<file path="config.mk">
export PLATFORM = ihp-sg13g2
export DESIGN_NAME = wb_stage_lsu
export DESIGN_NICKNAME = d
export VERILOG_FILES = /design/src/rtl/wb_stage_lsu.sv
export SDC_FILE = /design/constraint.sdc
export NUM_CORES = 1
export LEC_CHECK = 0
export BUFFER_PORTS_ARGS = -buffer_cell sg13g2_buf_2
export CAP_MARGIN = 0
export CORE_UTILIZATION = 26
export CTS_BUF_LIST = sg13g2_buf_8
export DETAILED_ROUTE_END_ITERATION = 6
export GPL_ROUTABILITY_DRIVEN = 0
export GPL_TIMING_DRIVEN = 0
export SYNTH_ARGS = -nofsm -noshare
export SYNTH_HDL_FRONTEND = slang
export SYNTH_SLANG_ARGS = --single-unit
</file>
<file path="constraint.sdc">
create_clock -name i_clk -period 3.4 [get_ports i_clk]
set_input_delay 0.68 -clock i_clk [delete_from_list [all_inputs] [get_ports i_clk]]
set_output_delay 0.68 -clock i_clk [all_outputs]
set_load 0.05 [all_outputs]
</file>
<file path="src/rtl/wb_stage_lsu.sv">
// Write-back stage with load formatting, variable-latency memory wait
// and retired-instruction counter.
module wb_stage_lsu #(
    parameter int XLEN  = 64,
    parameter int CNT_W = 64,
    parameter int RD_W  = 5
) (
    input  logic             i_clk,
    input  logic             i_rst_n,
    input  logic             i_stall,
    input  logic             i_valid,
    input  logic [31:0]      i_instruction,
    input  logic             i_reg_write,
    input  logic [1:0]       i_wb_sel,
    input  logic [XLEN-1:0]  i_alu_result,
    input  logic [XLEN-1:0]  i_pc_plus4,
    input  logic [XLEN-1:0]  i_mem_data,
    input  logic             i_mem_rvalid,
    input  logic [2:0]       i_addr_lsb,
    output logic [RD_W-1:0]  o_rd_index,
    output logic [XLEN-1:0]  o_rd_data,
    output logic             o_rd_we,
    output logic             o_wb_busy,
    output logic [CNT_W-1:0] o_retire_count
);

    typedef enum logic {
        IDLE     = 1'b0,
        WAIT_MEM = 1'b1
    } state_e;

    localparam bit WIDE = (XLEN == 64);

    state_e            state_q, state_d;
    logic [RD_W-1:0]   rd_idx_q, rd_idx_d;
    logic [XLEN-1:0]   rd_data_q, rd_data_d;
    logic              rd_we_q, rd_we_d;
    logic              busy_q, busy_d;
    logic [CNT_W-1:0]  cnt_q, cnt_d;
    logic [RD_W-1:0]   cap_rd_q, cap_rd_d;
    logic [2:0]        cap_f3_q, cap_f3_d;
    logic [2:0]        cap_lsb_q, cap_lsb_d;
    logic              cap_rw_q, cap_rw_d;

    logic [RD_W-1:0]   in_rd;
    logic [2:0]        in_f3;
    logic              accept;
    logic              is_load;
    logic [XLEN-1:0]   wb_value;
    logic              unused_instr;

    assign in_rd   = RD_W'(i_instruction[11:7]);
    assign in_f3   = i_instruction[14:12];
    assign accept  = i_valid && !i_stall;
    assign is_load = (i_wb_sel == 2'b01);

    assign unused_instr = ^{i_instruction[31:15], i_instruction[6:0]};

    // Narrow builds fold LD/LWU/reserved onto LW and ignore lsb[2].
    function automatic logic [XLEN-1:0] load_fmt(
        input logic [XLEN-1:0] word,
        input logic [2:0]      f3,
        input logic [2:0]      lsb
    );
        logic [63:0] s;
        logic [63:0] r;
        logic [5:0]  sh;
        sh = WIDE ? {lsb, 3'b000} : {1'b0, lsb[1:0], 3'b000};
        s  = 64'(word) >> sh;
        unique case (f3)
            3'b000: r = {{56{s[7]}}, s[7:0]};
            3'b001: r = {{48{s[15]}}, s[15:0]};
            3'b010: r = {{32{s[31]}}, s[31:0]};
            3'b100: r = {56'd0, s[7:0]};
            3'b101: r = {48'd0, s[15:0]};
            3'b110: r = WIDE ? {32'd0, s[31:0]}
                             : {{32{s[31]}}, s[31:0]};
            3'b011,
            3'b111: r = WIDE ? s : {{32{s[31]}}, s[31:0]};
            default: r = s;
        endcase
        return r[XLEN-1:0];
    endfunction

    always_comb begin
        wb_value = i_alu_result;
        unique case (i_wb_sel)
            2'b01:   wb_value = load_fmt(i_mem_data, in_f3, i_addr_lsb);
            2'b10:   wb_value = i_pc_plus4;
            default: wb_value = i_alu_result;
        endcase
    end

    always_comb begin
        state_d   = state_q;
        rd_idx_d  = rd_idx_q;
        rd_data_d = rd_data_q;
        rd_we_d   = 1'b0;
        busy_d    = busy_q;
        cnt_d     = cnt_q;
        cap_rd_d  = cap_rd_q;
        cap_f3_d  = cap_f3_q;
        cap_lsb_d = cap_lsb_q;
        cap_rw_d  = cap_rw_q;
        unique case (state_q)
            IDLE: begin
                if (accept && is_load && !i_mem_rvalid) begin
                    cap_rd_d  = in_rd;
                    cap_f3_d  = in_f3;
                    cap_lsb_d = i_addr_lsb;
                    cap_rw_d  = i_reg_write;
                    busy_d    = 1'b1;
                    state_d   = WAIT_MEM;
                end else if (accept) begin
                    rd_idx_d  = in_rd;
                    rd_data_d = wb_value;
                    rd_we_d   = i_reg_write && (in_rd != '0);
                    cnt_d     = cnt_q + CNT_W'(1);
                end
            end
            WAIT_MEM: begin
                // Response completes regardless of stall so it is never lost.
                if (i_mem_rvalid) begin
                    rd_idx_d  = cap_rd_q;
                    rd_data_d = load_fmt(i_mem_data, cap_f3_q, cap_lsb_q);
                    rd_we_d   = cap_rw_q && (cap_rd_q != '0);
                    cnt_d     = cnt_q + CNT_W'(1);
                    busy_d    = 1'b0;
                    state_d   = IDLE;
                end
            end
            default: state_d = IDLE;
        endcase
    end

    always_ff @(posedge i_clk or negedge i_rst_n) begin
        if (!i_rst_n) begin
            state_q   <= IDLE;
            rd_idx_q  <= '0;
            rd_data_q <= '0;
            rd_we_q   <= 1'b0;
            busy_q    <= 1'b0;
            cnt_q     <= '0;
            cap_rd_q  <= '0;
            cap_f3_q  <= '0;
            cap_lsb_q <= '0;
            cap_rw_q  <= 1'b0;
        end else begin
            state_q   <= state_d;
            rd_idx_q  <= rd_idx_d;
            rd_data_q <= rd_data_d;
            rd_we_q   <= rd_we_d;
            busy_q    <= busy_d;
            cnt_q     <= cnt_d;
            cap_rd_q  <= cap_rd_d;
            cap_f3_q  <= cap_f3_d;
            cap_lsb_q <= cap_lsb_d;
            cap_rw_q  <= cap_rw_d;
        end
    end

    assign o_rd_index     = rd_idx_q;
    assign o_rd_data      = rd_data_q;
    assign o_rd_we        = rd_we_q;
    assign o_wb_busy      = busy_q;
    assign o_retire_count = cnt_q;

endmodule
</file>
# [After elaboration in Yosys (flattened, before gate mapping)]
# Index checks and enable logic that the tools add are counted.
[word_totals] mem_count=0 latchBits=0 ramBits=0 reg_bits=148 wordCells=75 mem_bits_ro=0 input_bits=235 out_inout_bits=135
[classes] eq_ne=20 addsub=1 shift=2 n_reduce_logical=16 n_mul=0 order_cmp=0 div=0 bitwise=1 mux=25
[ops] operator="$pmux W64 S7" n=2
[ops] operator="$mux W64" n=6
[ops] operator="$pmux W64 S2" n=3
[ops] operator="$shr A64 B6 Y64" n=2
[ops] operator="$add A64 B1 Y64 const B" n=1
[ops] operator="$eq A3 B3 Y1 const B" n=8
[ops] operator="$mux W5" n=3
[ops] operator="$eq A3 B2 Y1 const B" n=4
[ops] operator="$pmux W5 S2" n=1
[ops] operator="$reduce_bool A5 Y1" n=2
[ops] operator="$ne A2 B2 Y1 const B" n=4
[ops] operator="$mux W1" n=7
[ops] operator="$eq A3 B1 Y1 const B" n=2
[ops] operator="$logic_not A3 Y1" n=2
[ops] operator="$pmux W1 S2" n=3
[ops] operator="$logic_and A1 B1 Y1" n=5
[ops] operator="$reduce_and A2 Y1" n=2
[ops] operator="$reduce_or A2 Y1" n=2
[ops] operator="$reduce_and A3 Y1" n=1
[ops] operator="$eq A2 B1 Y1 const B" n=1
[ops] operator="$eq A2 B2 Y1 const B" n=1
[ops] operator="$logic_not A1 Y1" n=2
[ops] operator="$not A1 Y1" n=1

# [Depth between registers and ports, before layout]
# Gate-level depths: netlist of run 1.
[depth] ltp_word=7 mapped_depth=12 mapped_depth_nobuf=5

# [Least setup slack after synthesis of run 1]
# No wires, ideal clock.
[synth_path] path_type="input to register" startpoint="in i_wb_sel[0]" endpoint="reg rd_data_q[43], in the netlist o_rd_data[43]" slack_ns=1.590 setup_ns=0.132 path_buffers=7 t_required_ns=3.268 arrival_time_ns=1.678 cell_stages=12 cell_sequence="buf_8 nor2b_2 buf_4 o21ai_1 buf_4 and2_1 buf_8 and3_2 buf_8 buf_8 buf_8 a221oi_1"
[synth_via] elab_chain_len=5 word_cells_on_any_way=10 cone_classes="eq/ne: 3; mux: 4; reduce/logical: 3"
[synth_rtl] element="from (decl)" line="14" source="input logic [1:0] i_wb_sel,"
[synth_rtl] element="$eq A2 B2 Y1 or $eq A2 B1 Y1 (tied branches)" line="87, 55"
[synth_rtl] element="$pmux W64 S2 or $logic_and A1 B1 Y1 (tied branches)" line="87, 107"
[synth_rtl] element="$mux W64 or $logic_and A1 B1 Y1 (tied branches)" line="114, 107"
[synth_rtl] element="$mux W64 or $ne A2 B2 Y1 (tied branches)"
[synth_rtl] element="$pmux W64 S2 or $reduce_and A3 Y1 (tied branches)"
[synth_rtl] element="to (signal assigned)" line="151" source="rd_data_q <= rd_data_d;"
[synth_rtl] element="to (decl)" line="36" source="logic [XLEN-1:0] rd_data_q, rd_data_d;"
# Several ways; a longest one is shown, not always the timed one. The select of a mux whose other input is x is not followed.
# A chain may end at the register's enable or synchronous reset.

# [Worst setup path in the final report of run 1]
[layout_path] startpoint="in i_wb_sel[1]" endpoint="reg rd_data_q[54], in the netlist o_rd_data[54]"
# The elaborated chain is that of the path after synthesis.

==> metrics.csv, run 1 <==
stage,metric,value,unit
outcome,status,"complete, but fails checks",
outcome,violations,max-fanout violations,
final_layout,diodes,0,
die,die_w,337.1,um
critical_path,worstPathArrival,2.64,ns
critical_path,worstPathMaxFanout,8,
global_route,overflow,0,
yosys,ys_seq_elements,148,
die,initial_core_util,0.2637,
timing,max_freq,0.4055,GHz
routing,via_per_inst,7.164,
clock_network,cts_resized,0,
critical_path,cp-start-kind,input port,
clock_network,ctsHoldBuffers,0,
yosys,synth.yosys.warnings,1,
timing,setup_viol,0,
die,taps,0,
pwr,p_leak,3996,nW
final_layout,layout_commonest_cell,buf_2,
critical_path,required,3.57,ns
critical_path,worstSetupPathType,input port to flip-flop,
place,port_buffers,294,
timing,setup_tns,0,ns
timing,fin_skew,0.01408,ns
routing,num_vias,14515,
yosys,syn_area,23740,sq um
final_layout,fin_area,28730,sq um
critical_path,crit_slowest_cell,buf_1,
yosys,yosys.cell_types.count,39,
timing,post-route-min-period,2.466,ns
clock_network,clockBufferDepth,3,
critical_path,crit_top_cell,buf_8,
critical_path,crit_chain,buf_8 > buf_1 > nor2b_2 > buf_4 > o21ai_1 > buf_4 > and2_1 > buf_8 > and3_2 > buf_8 > buf_8 > buf_1 > buf_8 > buf_1 > a221oi_1,
critical_path,reg2reg_slack,1.11,ns
global_route,grt_max_degree,17,
die,dieArea,113700,sq um
pwr,power_density,228.1,nW/um^2
final_layout,layout-drive-gt1-share,0.2596,
die,io_pins,370,
flow_run,cap_violations,0,
worst_hold_path,worstHoldPathCells,1,
place,place_ws,0.6490,ns
yosys,syn_inst,1519,
final_layout,area_delta_synth_final,21.03,%
timing,finalHoldViolations,0,
place,dpl-instance-area,27500,sq um
clock_network,cts_setup_buffers,0,
timing,worst_slew_pin_slew,0.4624,ns
timing,rsz0062_at_grt,no,
timing,finalCritPeriodShare,0.7253,
routing,first_iter_violations,1397,
yosys,ys_seq_area_frac,0.3055,
clock_network,cts_root_buf,buf_8,
critical_path,crit_family,buffers and inverters,
worst_hold_path,hold_start,o_retire_count[63]$_DFFE_PN0P_,
timing,timing.final.max_slew_violations,0,
clock_network,cts_max_level,5,
critical_path,cp-end-kind,flip-flop,
worst_hold_path,whs_endpoint,o_retire_count[63]$_DFFE_PN0P_,
final_layout,utilization,0.3191,
global_route,antenna_found_initial,0,
die,die_h,337.1,um
critical_path,reg2reg_from,cap_lsb_q[0]$_DFFE_PN0P_,
clock_network,cts_tree,done,
critical_path,critical_path_buf_inv_count,10,
critical_path,r2r.worst_path.cells,10,
routing,wirelength,95.00,mm
global_route,grt_util_all_layers,0.1062,
final_layout,mostFrequentLayoutCells,"buf_2 (373), buf_1 (245), dfrbpq_1 (148)",
global_route,grt_pass1_vias,14307,
die,core,90020,sq um
worst_hold_path,hold_path.class,flip-flop to flip-flop,
clock_network,cts.sinks,148,
clock_network,cts_buffers,49,
timing,slew_headroom,0.8156,
die,rows,79,
yosys,syn-num-nets,1754,
timing,fin_ws,0.9340,ns
routing,antenna_left,0,
pwr,ir_drop,5.688,mV
clock_network,clk_pin_slew,0.03,ns
critical_path,r2r_end,o_rd_data[23]$_DFFE_PN0P_,
critical_path,slowest_delay,0.32,ns
routing,drt_first_pass_iters,5,
clock_network,clock_latency,0.32,ns
yosys,syn_avg_cell_area,15.63,sq um
final_layout,layout.nets,2251,
routing,remaining_drc_errors,0,
place,dp_hpwl,81.75,mm
final_layout,fillCellCount,5998,
timing,fanout_violations,1,
global_route,grt_first_pass_wirelength,129.0,mm
routing,wl_per_cell,46.89,um
==> where the power goes <==
part	switching [mW]	total, mW	internal, mW
clock	0.633	1.70	1.07
combinational	1.32	2.14	0.815
sequential	0.0942	2.71	2.62
==> Yosys cell counts (all sizes together) <==
library cell  instances  share of area
nand2                87          0.027
a221oi              105          0.064
nand3b                8         0.0043
nor2                112          0.034
a22oi                71          0.032
mux2                123          0.094
nor2b                62          0.024
inv                  31         0.0076
and4                 10         0.0061
xnor2                31          0.019
nand4                27          0.012
mux4                 40          0.064
a21oi                88          0.034
or3                   1        0.00054
nand2b               72          0.028
nand3                46          0.018
a21o                  4         0.0021
nor4                 40          0.025
and3                  8         0.0043
or2                   4         0.0015
dfrbpq              148           0.31
nor3                 32          0.017
buf                 232           0.12
xor2                 33          0.020
o21ai                52          0.020
and2                 52          0.020
==> through the flow <==
stage / total power [mW] / std cells / hold slack [ns]
after floorplan: 4.031 / 1519 / 0.2658
after global placement: 4.717 / 1813 / 0.2680
after detailed placement: 4.821 / 1964 / 0.2723
after CTS: 6.506 / 2025 / 0.2827
after global routing: 6.759 / 2026 / 0.3054
final: 6.552 / 2026 / 0.2867
==> metal layers <==
metal   track usage  vias up  wire, um
Metal3       0.1826      863     45450
Metal4      0.01228       72      7988
Metal1            -     6630         -
Metal2       0.2329     6950     40780
Metal5     0.001549        -       773
==> cells by family after synthesis <==
kind of cell,after synthesis,synth area share
AO/OA/AOI/OAI,320,0.1523
XOR/XNOR,64,0.03914
buffers and inverters,263,0.1229
flip-flops,148,0.3055
multiplexers,163,0.1585
AND/OR/NAND/NOR,561,0.2216
==> worst max-delay path by stage <==
stage,end,cells after the start,start,slack (ns)
after CTS,o_rd_data[54]$_DFFE_PN0P_,15,i_wb_sel[1],0.99
after global routing,o_rd_data[46]$_DFFE_PN0P_,15,i_wb_sel[1],0.85
final,o_rd_data[54]$_DFFE_PN0P_,15,i_wb_sel[1],0.93
after detailed placement,o_rd_data[60]$_DFFE_PN0P_,15,i_wb_sel[1],0.65
after floorplan,o_rd_data[43]$_DFFE_PN0P_,12,i_wb_sel[0],1.59
after global placement,o_rd_data[16]$_DFFE_PN0P_,1,i_rst_n,0.47
==> flip-flops by register name, summed over array words and instances (netlist names) <==
name,count
o_retire_count,64
o_rd_data,64
cap_lsb_q,3
cap_f3_q,3
o_rd_index,5
o_wb_busy,1
o_rd_we,1
cap_rw_q,1
cap_rd_q,5
state_q,1
==> worst reg2reg max path: cells and delay by family, from the launching register on <==
| family | cells | stage delay (ns) |
|---|---|---|
| buffers and inverters | 7 | 1.21 |
| AO/OA/AOI/OAI | 2 | 0.52 |
| multiplexers | 1 | 0.24 |
| flip-flops | 1 | 0.18 |
==> area by class of cell <==
type | instances | area (sq um) | area share
Multi-Input combinational cell | 1108 | 13570 | 0.4723
Sequential cell | 148 | 7250 | 0.2524
Inverter | 31 | 181.4 | 0.006316
Timing Repair Buffer | 446 | 3770 | 0.1312
Clock buffer | 49 | 1156 | 0.04023
Clock inverter | 12 | 65.32 | 0.002274
Buffer | 232 | 2736 | 0.09524
Power figures use the tool's default switching activity.
==> run 2, diff against run 1 <==
--- a/config.mk
+++ b/config.mk
@@ -5,6 +5,7 @@
 export SDC_FILE = /design/constraint.sdc
 export NUM_CORES = 1
 export LEC_CHECK = 0
+export ABC_AREA = 1
 export BUFFER_PORTS_ARGS = -buffer_cell sg13g2_buf_2
 export CAP_MARGIN = 0
 export CORE_UTILIZATION = 26
==> constraint.sdc (replaced) <==
create_clock -name i_clk -period 2.1 [get_ports i_clk]
set_input_delay 0.42 -clock i_clk [delete_from_list [all_inputs] [get_ports i_clk]]
set_output_delay 0.42 -clock i_clk [all_outputs]
set_load 0.05 [all_outputs]
==> metrics.csv, run 2 <==
stage,metric,value,unit,change
place,dpl-instance-area,25970,sq um,was 27500 sq um
timing,setup_viol,0,,unchanged
clock_network,cts.sinks,148,,unchanged
die,dieArea,105500,sq um,was 113700 sq um
die,die_h,324.7,um,was 337.1 um
timing,fin_skew,0.007174,ns,was 0.01408 ns
global_route,antenna_found_initial,0,,unchanged
final_layout,fin_area,27520,sq um,was 28730 sq um
global_route,grt_first_pass_wirelength,127.3,mm,was 129.0 mm
die,rows,76,,was 79
final_layout,layout-drive-gt1-share,0.2142,,was 0.2596
yosys,synthTopCellsByCount,"nand2_1 (514), o21ai_1 (221), a21oi_1 (155)",,"was dfrbpq_1 (148), mux2_1 (120), nor2_1 (111)"
yosys,syn_inst,1840,,was 1519
timing,setup_tns,0,ns,unchanged
worst_hold_path,hold_path.class,input port to flip-flop,,was flip-flop to flip-flop
clock_network,clockBufferDepth,3,,unchanged
place,dp_hpwl,79.77,mm,was 81.75 mm
yosys,synthTopCellsByArea,"dfrbpq_1 (33%), nand2_1 (17%), o21ai_1 (9.2%)",,"was dfrbpq_1 (31%), mux2_1 (9.2%), a221oi_1 (6.4%)"
timing,timing.final.max_slew_violations,0,,unchanged
critical_path,worstSetupPathType,input port to flip-flop,,unchanged
global_route,overflow,0,,unchanged
die,core,83150,sq um,was 90020 sq um
yosys,syn_avg_cell_area,11.86,sq um,was 15.63 sq um
yosys,ys_seq_elements,148,,unchanged
yosys,syn_area,21830,sq um,was 23740 sq um
critical_path,r2r.worst_path.cells,15,,was 10
yosys,yosys.cell_types.count,32,,was 39
timing,post-route-min-period,2.043,ns,
critical_path,cp-endpoint,o_rd_data[21]$_DFFE_PN0P_,,was o_rd_data[54]$_DFFE_PN0P_
timing,finalCritPeriodShare,0.9728,,
clock_network,cts_max_level,5,,unchanged
outcome,status,"complete, but fails checks",,unchanged
critical_path,required,2.29,ns,was 3.57 ns
flow_run,cap_violations,0,,unchanged
final_layout,layout.nets,2629,,was 2251
clock_network,cts_root_buf,buf_8,,unchanged
clock_network,clk_pin_slew,0.03,ns,about the same
routing,first_iter_violations,1624,,was 1397
routing,via_per_inst,6.527,,was 7.164
critical_path,critPathLaunch,i_addr_lsb[1],,was i_wb_sel[1]
final_layout,layout_commonest_cell,nand2_1,,was buf_2
final_layout,mostFrequentLayoutCells,"nand2_1 (513), buf_2 (388), buf_1 (240)",,"was buf_2 (373), buf_1 (245), dfrbpq_1 (148)"
routing,antenna_left,0,,unchanged
yosys,syn-num-nets,2075,,was 1754
critical_path,worstPathMaxFanout,8,,unchanged
critical_path,reg2reg_slack,0.06,ns,was 1.11 ns
pwr,p_leak,3578,nW,was 3996 nW
critical_path,worstPathArrival,2.23,ns,was 2.64 ns
critical_path,cp-end-kind,flip-flop,,unchanged
die,taps,0,,unchanged
yosys,yosysMostFrequentCell,nand2_1,,was dfrbpq_1
yosys,synth_top_area_frac,0.3322,,was 0.3055
place,port_buffers,341,,was 294
routing,wl_per_cell,38.39,um,was 46.89 um
routing,wirelength,92.41,mm,was 95.00 mm
critical_path,reg2reg_from,cap_lsb_q[0]$_DFFE_PN0P_,,unchanged
die,io_pins,370,,unchanged
global_route,grt_max_degree,17,,unchanged
die,initial_core_util,0.2625,,was 0.2637
die,die_w,324.7,um,was 337.1 um
pwr,power,10.64,mW,was 6.552 mW
yosys,synth.yosys.warnings,1,,unchanged
critical_path,r2r_end,o_rd_data[11]$_DFFE_PN0P_,,was o_rd_data[23]$_DFFE_PN0P_
global_route,grt_util_all_layers,0.1107,,was 0.1062
place,place_ws,-0.6359,ns,was 0.6490 ns
final_layout,utilization,0.3310,,was 0.3191
timing,worst_slew_pin_slew,0.4363,ns,was 0.4624 ns
routing,remaining_drc_errors,0,,unchanged
pwr,power_density,386.4,nW/um^2,was 228.1 nW/um^2
final_layout,area_delta_synth_final,26.09,%,was 21.03%
timing,max_freq,0.4895,GHz,
clock_network,cts_tree,done,,unchanged
timing,fanout_violations,2,,was 1
clock_network,ctsHoldBuffers,0,,unchanged
pwr,ir_drop,9.183,mV,was 5.688 mV
clock_network,clock_latency,0.31,ns,was 0.32 ns
clock_network,cts_buffers,49,,unchanged
critical_path,cp-start-kind,input port,,unchanged
yosys,ys.flop_type,dfrbpq_1,,unchanged
routing,num_vias,15710,,was 14515
timing,fin_ws,0.05706,ns,was 0.9340 ns
timing,finalHoldViolations,0,,unchanged
global_route,grt_pass1_vias,15210,,was 14307
routing,drt_first_pass_iters,5,,unchanged
outcome,violations,max-fanout violations,,unchanged
timing,slew_headroom,0.8260,,was 0.8156
yosys,yosys.area.top_type,dfrbpq_1,,unchanged
yosys,ys_seq_area_frac,0.3322,,was 0.3055
==> run 2: critical path: stages <==
cell	delay [ns]
buf_1	0.09
inv_2	0.10
buf_2	0.12
buf_1	0.18
buf_2	0.14
buf_1	0.18
buf_1	0.17
buf_2	0.17
o21ai_1	0.10
o21ai_1	0.21
a21oi_1	0.12
o21ai_1	0.15
nand2_1	0.07
==> run 2: worst min path at each step <==
stage / startpoint / to / cells after the start
6_report: i_reg_write / cap_rw_q$_DFFE_PN0P_ / 3
5_1_grt: i_reg_write / cap_rw_q$_DFFE_PN0P_ / 3
4_1_cts: i_reg_write / cap_rw_q$_DFFE_PN0P_ / 3
3_5_place_dp: o_retire_count[63]$_DFFE_PN0P_ / o_retire_count[63]$_DFFE_PN0P_ / 1
3_3_place_gp: o_retire_count[63]$_DFFE_PN0P_ / o_retire_count[63]$_DFFE_PN0P_ / 1
2_1_floorplan: cap_rd_q[4]$_DFFE_PN0P_ / cap_rd_q[4]$_DFFE_PN0P_ / 2
==> run 2: layout make-up <==
class,count,area [sq um]
antenna,3,16.33
buffer,161,1499
clock buffer,49,1156
clock inverter,12,65.32
fill,5753,55630
inverter,140,789.3
multi-input combinational,1391,12350
sequential,148,7250
timing repair buffer,503,4394
==> run 2: logic make-up (layout without fill, tap and decap cells) <==
family          after synthesis  in the layout  share of synthesized area
other cells                   0              3                          0
mux                           7              7                   0.005819
compound gates              457            457                     0.2042
xor+xnor                     46             46                    0.03059
flops                       148            148                     0.3322
simple gates                881            881                     0.3230
buf+inv                     301            865                     0.1042
==> run 2: where the power goes <==
part / internal [mW] / switching [mW] / total [mW]
registers: 4.29 / 0.150 / 4.44
clock network: 1.72 / 0.970 / 2.70
logic: 1.06 / 2.43 / 3.49
==> run 2: routing by layer <==
layer   vias up  global-route usage  wire [um]
Metal3     1071              0.1852      41650
Metal1     7318                   -          -
Metal5        -            0.001291       1329
Metal4      134             0.01336       8894
Metal2     7187              0.2496      40530
==> run 2: metrics by stage <==
| step | hold WS, ns | instances |
|---|---|---|
| 2_1_floorplan | 0.2777 | 1840 |
| 3_3_place_gp | 0.2728 | 2181 |
| 3_5_place_dp | 0.2812 | 2326 |
| 4_1_cts | 0.2513 | 2390 |
| 5_1_grt | 0.2568 | 2404 |
| 6_report | 0.2832 | 2407 |
==> run 2: repair_timing <==
action | CTS | global route
gates resized for setup | 23 | 28
endpoints found under the setup margin | 98 | 65
setup buffers | 3 | 5
pin swaps | 7 | 15
cloned | 0 | 0
==> run 3, diff against run 2 <==
==> constraint.sdc (replaced) <==
create_clock -name i_clk -period 2.1 [get_ports i_clk]
set_input_delay 0.315 -clock i_clk [delete_from_list [all_inputs] [get_ports i_clk]]
set_output_delay 0.315 -clock i_clk [all_outputs]
set_load 0.05 [all_outputs]
==> metrics.csv, run 3 (synthesized netlist as in run 2, its figures left out) <==
stage,metric,value,unit,change
final_layout,fin_area,27490,sq um,was 27520 sq um
pwr,internal_power,7.079,mW,was 7.081 mW
global_route,antenna_found_initial,0,,unchanged
timing,fin_skew,0.006915,ns,was 0.007174 ns
final_layout,layout.nets,2629,,unchanged
die,die_h,324.7,um,unchanged
global_route,grt_pass1_vias,15212,,was 15210
timing,slew_headroom,0.7953,,was 0.8260
routing,remaining_drc_errors,0,,unchanged
timing,post-route-min-period,2.021,ns,was 2.043 ns
timing,finalCritPeriodShare,0.9623,,was 0.9728
timing,timing.final.max_slew_violations,0,,unchanged
clock_network,cts_buffers,49,,unchanged
routing,wl_metal2,40.35,mm,was 40.53 mm
clock_network,clockBufferDepth,3,,unchanged
place,dpl-instance-area,25970,sq um,unchanged
critical_path,crit_top_cell,buf_1,,unchanged
pwr,combPwrFrac,0.328,,about the same
critical_path,worstPathArrival,2.21,ns,was 2.23 ns
die,dieArea,105500,sq um,unchanged
routing,first_iter_violations,1774,,was 1624
die,die_w,324.7,um,unchanged
routing,dr_wl_metal4,8.883,mm,was 8.894 mm
critical_path,slowest_delay,0.23,ns,was 0.21 ns
final_layout,layout_commonest_cell,nand2_1,,unchanged
routing,wirelength,92.23,mm,was 92.41 mm
clock_network,clk_pin_slew,0.03,ns,about the same
pwr,power_density,386.9,nW/um^2,was 386.4 nW/um^2
outcome,violations,max-fanout violations,,unchanged
final_layout,mostFrequentLayoutCells,"nand2_1 (513), buf_2 (382), buf_1 (247)",,"was nand2_1 (513), buf_2 (388), buf_1 (240)"
die,taps,0,,unchanged
final_layout,fillCellCount,5754,,was 5753
timing,fanout_violations,1,,was 2
global_route,grt_first_pass_wirelength,127.3,mm,unchanged
critical_path,worstSetupPathType,input port to flip-flop,,unchanged
critical_path,required,2.28,ns,was 2.29 ns
die,rows,76,,unchanged
pwr,ir_drop,9.285,mV,was 9.183 mV
routing,wl_per_cell,38.36,um,was 38.39 um
pwr,switchingPower,3.551,mW,about the same
critical_path,cp-start-kind,input port,,unchanged
die,initial_core_util,0.2625,,unchanged
routing,antenna_left,0,,unchanged
clock_network,clock_latency,0.31,ns,about the same
pwr,p_leak,3580,nW,was 3578 nW
global_route,grt_max_degree,17,,unchanged
worst_hold_path,hold_path.class,input port to flip-flop,,unchanged
routing,via_per_inst,6.537,,was 6.527
clock_network,cts.sinks,148,,unchanged
routing,drt_first_pass_iters,5,,unchanged
place,port_buffers,341,,unchanged
routing,wl_metal3,41.80,mm,was 41.65 mm
pwr,power,10.63,mW,was 10.64 mW
clock_network,cts_tree,done,,unchanged
critical_path,crit_chain,buf_1 > inv_2 > buf_2 > buf_1 > buf_2 > buf_1 > buf_1 > buf_1 > o21ai_1 > o21ai_1 > a21oi_1 > o21ai_1 > nand2_1,,was buf_1 > inv_2 > buf_2 > buf_1 > buf_2 > buf_1 > buf_1 > buf_2 > o21ai_1 > o21ai_1 > a21oi_1 > o21ai_1 > nand2_1
timing,worst_slew_pin_slew,0.5133,ns,was 0.4363 ns
pwr,clkPwrFrac,0.254,,about the same
critical_path,crit_slowest_cell,buf_1,,was o21ai_1
timing,finalHoldViolations,0,,unchanged
clock_network,cts_root_buf,buf_8,,unchanged
pwr,swShare,0.3340,,was 0.3339
pwr,power_frac_seq,0.418,,about the same
final_layout,diodes,0,,was 3
timing,max_freq,0.4949,GHz,was 0.4895 GHz
routing,top_layer,Metal5,,unchanged
place,dp_hpwl,79.77,mm,unchanged
critical_path,worstPathMaxFanout,8,,unchanged
flow_run,cap_violations,0,,unchanged
critical_path,cp-end-kind,flip-flop,,unchanged
timing,setup_viol,0,,unchanged
global_route,overflow,0,,unchanged
outcome,status,"complete, but fails checks",,unchanged
die,io_pins,370,,unchanged
clock_network,cts_max_level,5,,unchanged
global_route,grt_util_all_layers,0.1107,,unchanged
final_layout,layout-drive-gt1-share,0.2109,,was 0.2142
routing,num_vias,15714,,was 15710
final_layout,area_delta_synth_final,25.93,%,was 26.09%
die,core,83150,sq um,unchanged
## run 3: layout make-up
class                      count  area [sq um]  area share
buffer                       161          1497     0.05446
clock buffer                  49          1156     0.04205
clock inverter                12         65.32    0.002376
inverter                     140         787.5     0.02865
multi-input combinational   1391         12350      0.4494
sequential                   148          7250      0.2638
timing repair buffer         503          4378      0.1593
## run 3: through the flow
stage | utilization | std cells | hold slack, ns | setup slack, ns | setup TNS, ns
after detailed placement | 0.3124 | 2326 | 0.2812 | -0.5649 | -20.19
after global routing | 0.3306 | 2404 | 0.1518 | -0.01082 | -0.01780
after floorplan | - | 1840 | 0.2777 | 0.4607 | 0
after CTS | 0.3282 | 2390 | 0.1463 | 0.0002245 | 0
after global placement | 0.2997 | 2181 | 0.2728 | -0.3982 | -42.86
final | 0.3306 | 2404 | 0.1797 | 0.07927 | 0
## run 3: worst paths after layout
| kind | startpoint | to | slack, ns | depth (start not counted) |
|---|---|---|---|---|
| setup / recovery | i_addr_lsb[1] | o_rd_data[21]$_DFFE_PN0P_ | 0.08 | 13 |
| hold / removal | i_reg_write | cap_rw_q$_DFFE_PN0P_ | 0.18 | 3 |
| setup reg to reg | cap_lsb_q[0]$_DFFE_PN0P_ | o_rd_data[2]$_DFFE_PN0P_ | 0.09 | 14 |
| hold reg to reg | o_retire_count[63]$_DFFE_PN0P_ | o_retire_count[63]$_DFFE_PN0P_ | 0.29 | 1 |
| max in group asynchronous | i_rst_n | cap_rd_q[0]$_DFFE_PN0P_ | 0.74 | 5 |
| min in group asynchronous | i_rst_n | o_rd_data[9]$_DFFE_PN0P_ | 0.47 | 2 |
## run 3: critical path: cells and delay by family
| family | cells | cell delay (ns) |
|---|---|---|
| buffers and inverters | 8 | 1.21 |
| AND/OR/NAND/NOR | 1 | 0.07 |
| AO/OA/AOI/OAI | 4 | 0.61 |
## run 3: timing repair
| item | 4_1_cts | 5_1_grt |
|---|---|---|
| hold endpoints to repair | 0 | 0 |
| pin swaps | 6 | 13 |
| setup buffers | 3 | 5 |
| gates resized for setup | 22 | 20 |
| hold buffers | 0 | 0 |
| setup endpoints to repair | 98 | 61 |
## run 3: power groups by stage
| stage | combinational [mW] | sequential (mW) | clock, mW |
|---|---|---|---|
| after floorplan | 1.39 | 5.00 | 0 |
| after global placement | 3.15 | 4.48 | 0 |
| after detailed placement | 3.33 | 4.47 | 0 |
| after CTS | 3.37 | 4.45 | 2.72 |
| after global routing | 3.68 | 4.48 | 2.85 |
| final | 3.49 | 4.44 | 2.70 |
## run 3: metal layers
metal,global-route usage,vias up
Metal1,-,7321
Metal2,0.2496,7194
Metal5,0.001291,-
Metal3,0.1852,1079
Metal4,0.01336,120
